### config.mk
export PLATFORM = asap7
export DESIGN_NAME = fp16_seq_multiplier
export DESIGN_NICKNAME = d
export VERILOG_FILES = /design/src/rtl/fp16_pkg.sv /design/src/rtl/fp16_mul_normaliser.sv /design/src/rtl/fp16_seq_multiplier.sv
export SDC_FILE = /design/constraint.sdc
export NUM_CORES = 1
export LEC_CHECK = 0
export ABC_AREA = 1
export ABC_CLOCK_PERIOD_IN_PS = 440
export BUFFER_PORTS_ARGS = -buffer_cell BUFx2_ASAP7_75t_R
export CAP_MARGIN = 25
export CORE_MARGIN = 2
export CORE_UTILIZATION = 56
export CORNER = BC
export DETAILED_ROUTE_END_ITERATION = 12
export GPL_TIMING_DRIVEN = 0
export HOLD_SLACK_MARGIN = 15.0
export PLACE_DENSITY = 0.83
export SLEW_MARGIN = 0
export SYNTH_ARGS = -nofsm -noshare
export SYNTH_HDL_FRONTEND = slang
export SYNTH_SLANG_ARGS = --single-unit
### constraint.sdc
# times in ps, capacitances in fF
create_clock -name clk -period 440 [get_ports clk]
set_input_delay 22 -clock clk [delete_from_list [all_inputs] [get_ports clk]]
set_output_delay 22 -clock clk [all_outputs]
set_load 1 [all_outputs]
### src/rtl/fp16_pkg.sv
// Shared FP16 field layout, special encodings and multiplier FSM states.
package fp16_pkg;

  localparam int SIGN_BIT = 15;
  localparam int EXP_MSB  = 14;
  localparam int EXP_LSB  = 10;
  localparam int FRAC_W   = 10;
  localparam int PROD_W   = 22;
  localparam int EXP_BIAS = 15;
  localparam int EXP_MAX  = 31;

  localparam logic [15:0] FP16_QNAN    = 16'h7E00;
  localparam logic [15:0] FP16_POS_INF = 16'h7C00;

  typedef enum logic [1:0] {IDLE, MUL, NORM, DONE} state_e;

  // Subnormals share exponent 1 with the smallest normal, only the hidden bit differs.
  function automatic logic [4:0] eff_exp(input logic [15:0] x);
    return (x[EXP_MSB:EXP_LSB] == 5'd0) ? 5'd1 : x[EXP_MSB:EXP_LSB];
  endfunction

endpackage

### src/rtl/fp16_mul_normaliser.sv
// Places the leading one of the raw 22-bit product at bit 20 and adjusts the exponent.
module fp16_mul_normaliser
  import fp16_pkg::*;
(
  input  logic [PROD_W-1:0] p_i,
  input  logic signed [7:0] e_i,
  output logic [FRAC_W-1:0] frac_o,
  output logic signed [7:0] e_o,
  output logic              zero_o
);

  logic [4:0] lz;

  always_comb begin
    // Scan upward so the highest set bit below 20 wins.
    lz = 5'd20;
    for (int i = 0; i < 20; i++)
      if (p_i[i]) lz = 5'(20 - i);

    zero_o = (p_i == '0);
    if (p_i[21]) begin
      frac_o = p_i[20:11];
      e_o    = e_i + 8'sd1;
    end else if (p_i[20]) begin
      frac_o = p_i[19:10];
      e_o    = e_i;
    end else begin
      frac_o = 10'((p_i << lz) >> 10);
      e_o    = e_i - $signed({3'b000, lz});
    end
  end

endmodule

### src/rtl/fp16_seq_multiplier.sv
// Iterative truncating FP16 multiplier: one shift-add partial product per clock.
module fp16_seq_multiplier
  import fp16_pkg::*;
#(
  parameter int MANT_W   = 11,
  parameter int EXP_BIAS = 15
) (
  input  logic        clk,
  input  logic        rst,
  input  logic        in_valid,
  output logic        in_ready,
  input  logic [15:0] a,
  input  logic [15:0] b,
  output logic        out_valid,
  input  logic        out_ready,
  output logic [15:0] result
);

  localparam int PW = 2 * MANT_W;

  state_e            state_q, state_d;
  logic [3:0]        cnt_q;
  logic [15:0]       a_q, b_q, res_q, res_d;
  logic [PW-1:0]     p_q;
  logic [MANT_W-1:0] asig, bsig;
  logic signed [7:0] e_sum, e_n;
  logic [FRAC_W-1:0] frac;
  logic              p_zero, sign, a_inf, b_inf, a_zero, b_zero;

  assign asig = {|a_q[EXP_MSB:EXP_LSB], a_q[FRAC_W-1:0]};
  assign bsig = {|b_q[EXP_MSB:EXP_LSB], b_q[FRAC_W-1:0]};

  always_ff @(posedge clk) begin
    if (rst) state_q <= IDLE;
    else     state_q <= state_d;
  end

  always_comb begin
    state_d = state_q;
    case (state_q)
      IDLE: if (in_valid)                  state_d = MUL;
      MUL:  if (cnt_q == 4'(MANT_W - 1))   state_d = NORM;
      NORM:                                state_d = DONE;
      DONE: if (out_ready)                 state_d = IDLE;
      default:                             state_d = IDLE;
    endcase
  end

  always_comb begin
    in_ready  = (state_q == IDLE);
    out_valid = (state_q == DONE);
    result    = res_q;
  end

  always_ff @(posedge clk) begin
    if (rst) begin
      a_q   <= '0;
      b_q   <= '0;
      p_q   <= '0;
      cnt_q <= '0;
      res_q <= '0;
    end else begin
      case (state_q)
        IDLE: if (in_valid) begin
          a_q   <= a;
          b_q   <= b;
          p_q   <= '0;
          cnt_q <= '0;
        end
        MUL: begin
          if (bsig[cnt_q]) p_q <= p_q + (PW'(asig) << cnt_q);
          cnt_q <= cnt_q + 4'd1;
        end
        NORM:    res_q <= res_d;
        default: ;
      endcase
    end
  end

  assign e_sum = $signed({3'b000, eff_exp(a_q)}) + $signed({3'b000, eff_exp(b_q)})
               - 8'(EXP_BIAS);

  fp16_mul_normaliser u_norm (
    .p_i    (p_q),
    .e_i    (e_sum),
    .frac_o (frac),
    .e_o    (e_n),
    .zero_o (p_zero)
  );

  always_comb begin
    sign   = a_q[SIGN_BIT] ^ b_q[SIGN_BIT];
    a_inf  = (a_q[EXP_MSB:EXP_LSB] == 5'(EXP_MAX));
    b_inf  = (b_q[EXP_MSB:EXP_LSB] == 5'(EXP_MAX));
    a_zero = (a_q[EXP_MSB:0] == 15'd0);
    b_zero = (b_q[EXP_MSB:0] == 15'd0);
    // Specials are resolved ahead of the numeric path; NaN inputs are treated as Inf.
    if ((a_inf && b_zero) || (b_inf && a_zero)) res_d = FP16_QNAN;
    else if (a_inf || b_inf)                    res_d = {sign, FP16_POS_INF[EXP_MSB:0]};
    else if (p_zero)                            res_d = {sign, 15'd0};
    else if (e_n >= 8'(EXP_MAX))                res_d = {sign, FP16_POS_INF[EXP_MSB:0]};
    else if (e_n <= 8'sd0)                      res_d = {sign, 15'd0};
    else                                        res_d = {sign, e_n[4:0], frac};
  end

endmodule

==> results.ini, run 1 <==
[logic_synthesis]
synth_cells=1058
syn-cell-area_sq_um=115
ys_seq_area_share_pct=19.3
ys.warnings.count=1
synthArstFlopShare_pct=0
synth.distinct_cells=42
avgSynthCellArea_sq_um=0.108
yosys_register_bits=76
synth_nets=1101
synth_ff_type=DFFHQNx1

[run_status]
violations=negative setup slack
status=finished, violations left

[global_routing]
grt_overflow=0
grt_pass1_wl_um=4450
grt_max_degree=15
first_global_vias=9044
track_usage_pct=10.0

[pwr]
total_power_mw=1.17
powerDensity_mw_per_mm2=8720
power.leakage_nw=91.4
vdd_drop_max_mv=3.42

[finish]
final_common_cell=BUFx2
drive_gt1_share_pct=38.7
final_cell_mix=BUFx2, INVx1, NAND2x1
finalNetCount=1292
layout.cells.non_filler=1358
num-fill-cells=978
area_delta_synth_final_pct=16.6
n_antenna_cell=0

[timing]
setup_viol_count_final=13
max_freq_mhz=2080
tightestPinTransition_ps=83.4
whs_ps=18.3
finalCriticalPeriod_ps=481
finalMaxSlewViolations=0
rsz0062_at_grt=true
fin_worst_skew_ps=6.46
fin_ws_ps=-41.0
slew_headroom_pct=73.9
final_hold_viol_count=0
period_share_pct=109

[cts]
clkTransAtPathRegs_ps=25
clock_latency_ps=53
clock-sinks=76
cts_made_buffers=9
h-tree-depth=3
root_buffer=BUFx4
cts_tree=built
clockBufferDepth=2

[placed_design]
hpwlAfterDp_um=2060
dp_cells=1214
gp_congestion=0.608
port-buffer-count=52

[routing]
wl_per_cell_um=2.10
remaining_drc_errors=0
routed_wl_um=2860
wl_m3_um=1480
drt-m2-wl_um=966
m4_length_um=352
drt_iter0_drc=193
vias_per_cell=7.29
antenna_left=0
drt_first_pass_iters=4
vias=9905

[worst_setup_path]
worstSetupPathType=flip-flop to flip-flop
path_max_fanout=5
reg2reg_depth=24
arrival_ps=523
r2r-end=result[9]
r2r-start=b_q[14]
cp-start-kind=flip-flop
worstPathRequired_ps=482
crit_start=b_q[14]
critPathCaptureType=flip-flop
rrSetupSlack_ps=-41

[hold_path]
worstHoldPathCells=5
hold_class=primary input to flip-flop
min_from=b[13]
hold_end=b_q[13]

[die]
die_area_sq_um=335
core_sq_um=199
die_width_um=18.3
die_h_um=18.3
core.rowCount=52
io_pins=54
initial_core_util_pct=57.5

[flow_run]
drv_cap=0

==> flip-flops by register name, indices dropped and copies added (netlist names) <==
register,flops
p_q,22
a_q,16
b_q,16
result,16
cnt_q,4
state_q,2
==> final cells by class <==
class,count,area (sq um),area share (%)
multi-input combinational,772,81.5,60.9
sequential,76,22.2,16.6
timing repair buffer,179,13.4,10.1
inverter,162,7.36,5.51
buffer,49,4.01,3.00
tap,104,3.03,2.27
clock buffer,13,1.90,1.42
clock inverter,3,0.292,0.218
==> synthesized netlist by cell type, drive strengths merged (2+ instances only) <==
cell	number	share of area (%)
AO32	4	0.41
AND5	3	0.46
AO21	94	7.2
DFFHQN	76	19
NOR2	105	8.5
FA	7	1.2
AO221	4	0.51
AND3	23	1.8
AOI221	3	0.53
OR2	4	0.31
AO22	3	0.34
OR3	3	0.23
NAND3	11	1.5
NOR3	7	0.98
XNOR2	3	0.42
OA21	99	8.8
NAND2	110	8.8
BUF	49	3.5
INV	162	6.4
AOI21	90	9.2
OR5	6	0.61
OA211	9	0.92
OAI22	3	0.38
OAI21	80	8.1
AOI22	2	0.25
XOR2	22	3.1
OR4	6	0.53
AND2	67	5.3
==> power breakdown <==
group          internal (mW)  switching [mW]
registers              0.274          0.0124
clock network          0.118           0.108
logic                  0.281           0.372
total                  0.673           0.493
==> cell families after synthesis <==
kind of cell,synth area share (%)
flip-flops,19.3
AO/OA/AOI/OAI,36.8
XOR/XNOR,3.55
AND/OR/NAND/NOR,29.1
buffers and inverters,9.88
adder cells (fa/ha/maj),1.36
==> what timing repair did <==
item,4_1_cts,5_1_grt
setup buffers,19,6
setup endpoints to repair,15,14
hold endpoints to repair,46,0
pin swaps,14,13
hold buffers,104,0
resized for setup,6,2
gates cloned,1,0
==> worst max-delay path: stages, from the launching register on <==
cell,delay (ps)
DFFHQNx2,48
AND5x2,26
NOR2x1,11
INVx2,9
NOR2x2,10
NOR2x2,10
FAx1,18
INVx1,14
FAx1,25
FAx1,50
INVx1,18
XOR2x2,30
INVx2,6
NOR2x1,7
AO221x1,24
FAx1,30
AO22x1,25
NOR2x1,14
INVx2,10
OAI21x1,14
NAND2x2,12
NOR2x2,13
NOR2x2,18
OAI21x1,16
AOI21x1,10
==> worst max path at each step <==
stage                 to  slack [ps]  depth (start not counted)
6_report       result[9]         -41                         24
5_1_grt        result[2]         -51                         24
4_1_cts        result[9]         -33                         24
3_5_place_dp   result[9]         -97                         24
3_3_place_gp   result[9]         -92                         24
2_1_floorplan  result[2]         -57                         24
==> routing by layer <==
layer / global-route usage, % / vias up / share of wire [%]
M3: 21.5 / 719 / 52
M1: - / 3849 / -
M7: 0 / - / 0
M4: 2.68 / 55 / 12
M5: 1.96 / 2 / 1.8
M2: 22.0 / 5280 / 34
M6: 0 / 0 / 0.035
==> through the flow <==
stage                     setup TNS (ps)  worst slack, ps  area, sq um  util (%)
after floorplan                     -593            -56.8          115         -
after detailed placement           -1131            -96.6          122      61.0
after global placement             -1063            -92.0          122      61.0
final                               -395            -41.0          134      67.1
after CTS                           -294            -32.9          133      66.9
after global routing                -544            -50.7          134      67.1
No activity file was read; power rests on OpenSTA's default activity.
==> run 2, diff against run 1 <==
--- a/config.mk
+++ b/config.mk
@@ -5,7 +5,6 @@
 export SDC_FILE = /design/constraint.sdc
 export NUM_CORES = 1
 export LEC_CHECK = 0
-export ABC_AREA = 1
 export ABC_CLOCK_PERIOD_IN_PS = 440
 export BUFFER_PORTS_ARGS = -buffer_cell BUFx2_ASAP7_75t_R
 export CAP_MARGIN = 25
==> run 2 against run 1 <==
Net effect:
- the flow still finishes with violations (negative setup slack)
- worst setup slack worse by 16 ps
- global-route usage grew 0.66 points
- register-to-register slack worse by 16 ps
- largest cell class unchanged
- flip-flop and latch count unchanged
- non-clock buffer count is 44 higher
- highest routed layer is now M7
- hold slack got worse by 2.2 ps
- via count up 2.8%
==> results.ini, run 2 <==
[run_status]
status=finished, violations left  ; unchanged
violations=negative setup slack  ; unchanged

[placed_design]
place_area_sq_um=117  ; was 122 sq um
dp_worst_setup_slack_ps=-124  ; was -96.6 ps
port-buffer-count=53  ; was 52
dp_cells=1096  ; was 1,214
gp_congestion=0.624  ; was 0.608
hpwlAfterDp_um=2040  ; was 2060 um

[timing]
tightestPinTransition_ps=59.9  ; was 83.4 ps
max_freq_mhz=2010  ; was 2080 MHz
finalCriticalPeriod_ps=497  ; was 481 ps
final_hold_viol_count=0  ; unchanged
finalMaxSlewViolations=0  ; unchanged
fin_ws_ps=-56.8  ; was -41.0 ps
fin_worst_skew_ps=5.91  ; was 6.46 ps
period_share_pct=113  ; was 109%
rsz0062_at_grt=true  ; unchanged
slew_headroom_pct=81.3  ; was 73.9%
setup_viol_count_final=16  ; was 13

[die]
core.rowCount=51  ; was 52
core_sq_um=192  ; was 199 sq um
io_pins=54  ; unchanged
die_h_um=18.0  ; was 18.3 um
die_width_um=18.0  ; was 18.3 um
initial_core_util_pct=57.2  ; was 57.5%
die_area_sq_um=324  ; was 335 sq um

[logic_synthesis]
avgSynthCellArea_sq_um=0.117  ; was 0.108 sq um
ys.warnings.count=1  ; unchanged
yosysMostFrequentCell=OA211x2  ; was INVx1
ys_top_cells_by_area=DFFHQNx1, OA211x2, OA21x2  ; was DFFHQNx1, AOI21x1, OA21x2
synth_ff_type=DFFHQNx1  ; unchanged
synth_cells=941  ; was 1,058
yosysTopAreaCell=DFFHQNx1  ; unchanged
synth_nets=984  ; was 1,101
syn-cell-area_sq_um=110  ; was 115 sq um
yosys_register_bits=76  ; unchanged
ys_seq_area_share_pct=20.2  ; was 19.3%
synthArstFlopShare_pct=0  ; unchanged
yosys.area.top_type_share_pct=20.2  ; was 19.3%
synth.distinct_cells=50  ; was 42
netlist_top_cells_count=OA211x2, INVx1, DFFHQNx1  ; was INVx1, NAND2x1, OA21x2

[worst_setup_path]
cp-start-kind=flip-flop  ; unchanged
worstSetupPathType=flip-flop to flip-flop  ; unchanged
arrival_ps=547  ; was 523 ps
worstPathRequired_ps=491  ; was 482 ps
path_max_fanout=5  ; unchanged
critPathCaptureType=flip-flop  ; unchanged

[flow_run]
drv_cap=0  ; unchanged

[routing]
drt_iter0_drc=300  ; was 193
vias=10200  ; was 9,905
m4_length_um=344  ; was 352 um
remaining_drc_errors=0  ; unchanged
drt-m2-wl_um=930  ; was 966 um
routed_wl_um=2990  ; was 2860 um
antenna_left=0  ; unchanged
wl_per_cell_um=2.37  ; was 2.10 um
drt_first_pass_iters=4  ; unchanged
wl_m3_um=1610  ; was 1480 um
top_layer=M7  ; was M6
vias_per_cell=8.07  ; was 7.29

[cts]
root_buffer=BUFx4  ; unchanged
clock_latency_ps=52  ; was 53 ps
clockBufferDepth=2  ; unchanged
clkTransAtPathRegs_ps=23  ; was 25 ps
h-tree-depth=3  ; unchanged
cts_tree=built  ; unchanged
cts_made_buffers=9  ; unchanged
clock-sinks=76  ; unchanged

[finish]
drive_gt1_share_pct=55.7  ; was 38.7%
finalNetCount=1198  ; was 1,292
largest_reg_flops=22  ; unchanged
area_delta_synth_final_pct=20.6  ; was 16.6%
final_cell_mix=BUFx2, OA211x2, INVx1  ; was BUFx2, INVx1, NAND2x1
postLayoutCellArea_sq_um=132  ; was 134 sq um
regMostFlops=p_q  ; unchanged
n_antenna_cell=0  ; unchanged
final_common_cell=BUFx2  ; unchanged
layout.cells.non_filler=1262  ; was 1,358

[pwr]
comb_power_share_pct=52.8  ; was 56.1%
total_power_mw=1.06  ; was 1.17 mW
powerDensity_mw_per_mm2=8010  ; was 8720 mW/mm^2
vdd_drop_max_mv=2.61  ; was 3.42 mV
seq_power_share_pct=26.7  ; was 24.6%
p_int_mw=0.663  ; was 0.673 mW
power.switching_mw=0.396  ; was 0.493 mW
sw_frac_of_total_pct=37.4  ; was 42.3%
clkPwrFrac_pct=20.4  ; was 19.4%
power.leakage_nw=100  ; was 91.4 nW

[global_routing]
grt_overflow=0  ; unchanged
first_global_vias=9161  ; was 9,044
grt_max_degree=17  ; was 15
grt_pass1_wl_um=4540  ; was 4450 um
track_usage_pct=10.7  ; was 10.0%

[hold_path]
hold_class=primary input to flip-flop  ; unchanged

-- run 2: changes by cell type after synthesis, sizes merged, moves of 25 or more --
cell | before | now
OAI21 | 80 | 22
NOR2 | 105 | 39
OR2 | 4 | 38
OA21 | 99 | 74
OA211 | 9 | 93
NAND2 | 110 | 72
AOI21 | 90 | 18
OR3 | 3 | 37
AO21 | 94 | 56
INV | 162 | 88
XNOR2 | 3 | 33
-- run 2: path summary, 6_finish.rpt --
| path | end | depth (start not counted) | from | slack [ps] |
|---|---|---|---|---|
| setup / recovery | result[5] | 24 | p_q[3] | -57 |
| hold / removal | a_q[13] | 4 | a[13] | 16 |
| setup reg to reg | result[5] | 24 | p_q[3] | -57 |
| hold reg to reg | result[13] | 1 | result[13] | 44 |
-- run 2: final cells by class --
cell class | instances | area [sq um]
fillers | 870 | 59.5
clock buffers | 10 | 1.36
plain buffers | 69 | 6.04
well taps | 102 | 2.97
flip-flops and latches | 76 | 22.3
clock inverters | 6 | 1.37
multi-input cells | 708 | 78.6
inverters | 88 | 4.02
repair buffers | 203 | 15.7
-- run 2: metal layers --
| layer | GRT usage [%] | up-vias |
|---|---|---|
| M7 | 0.105 | - |
| M6 | 0.0379 | 6 |
| M2 | 22.0 | 5446 |
| M4 | 2.24 | 113 |
| M5 | 2.43 | 13 |
| M3 | 24.3 | 804 |
| M1 | - | 3800 |
-- run 2: through the flow --
| step | utilization [%] | TNS (ps) | hold slack [ps] |
|---|---|---|---|
| floorplan | - | -961 | 33.1 |
| global placement | 61.1 | -1504 | 43.1 |
| detailed placement | 61.1 | -1586 | 43.2 |
| CTS | 68.0 | -645 | 15.0 |
| global route | 69.0 | -775 | 15.5 |
| finish | 69.0 | -627 | 16.1 |
-- run 2: cells by family after synthesis --
kind of cell             synth area share (%)
adder cells (fa/ha/maj)                  2.97
flip-flops                               20.2
AO/OA/AOI/OAI                            36.3
XOR/XNOR                                 6.35
buffers and inverters                    8.88
AND/OR/NAND/NOR                          25.3
-- run 2: power by group through the flow --
stage | Combinational, mW | Sequential, mW | Clock (mW)
2_1_floorplan | 0.428 | 0.294 | 0
3_3_place_gp | 0.473 | 0.296 | 0
3_5_place_dp | 0.477 | 0.296 | 0
4_1_cts | 0.533 | 0.283 | 0.215
5_1_grt | 0.576 | 0.284 | 0.222
6_report | 0.560 | 0.283 | 0.217
-- run 2: critical path: stages (launching register included) --
cell,delay [ps]
DFFHQNx1,41
BUFx6f,15
AND2x4,14
AOI21x1,6
OA211x2,22
OA211x2,23
OAI21x1,12
AND2x4,19
INVx5,5
OR4x1,21
OA211x2,27
MAJx2,23
OA21x2,17
OA21x2,16
OA33x2,28
FAx1,33
NAND2x1,9
AO21x1,20
OAI21x1,10
NAND2x1,10
OR5x1,30
AO21x1,17
OA22x2,19
OA211x2,32
AO32x1,23
-- run 2: repair_timing --
action | 4_1_cts | 5_1_grt
pin swaps | 22 | 27
gates resized for setup | 19 | 5
setup buffers | 36 | 18
endpoints found under the setup margin | 20 | 20
gates cloned | 1 | 0
hold buffers | 94 | 2
hold endpoints to repair | 37 | 2
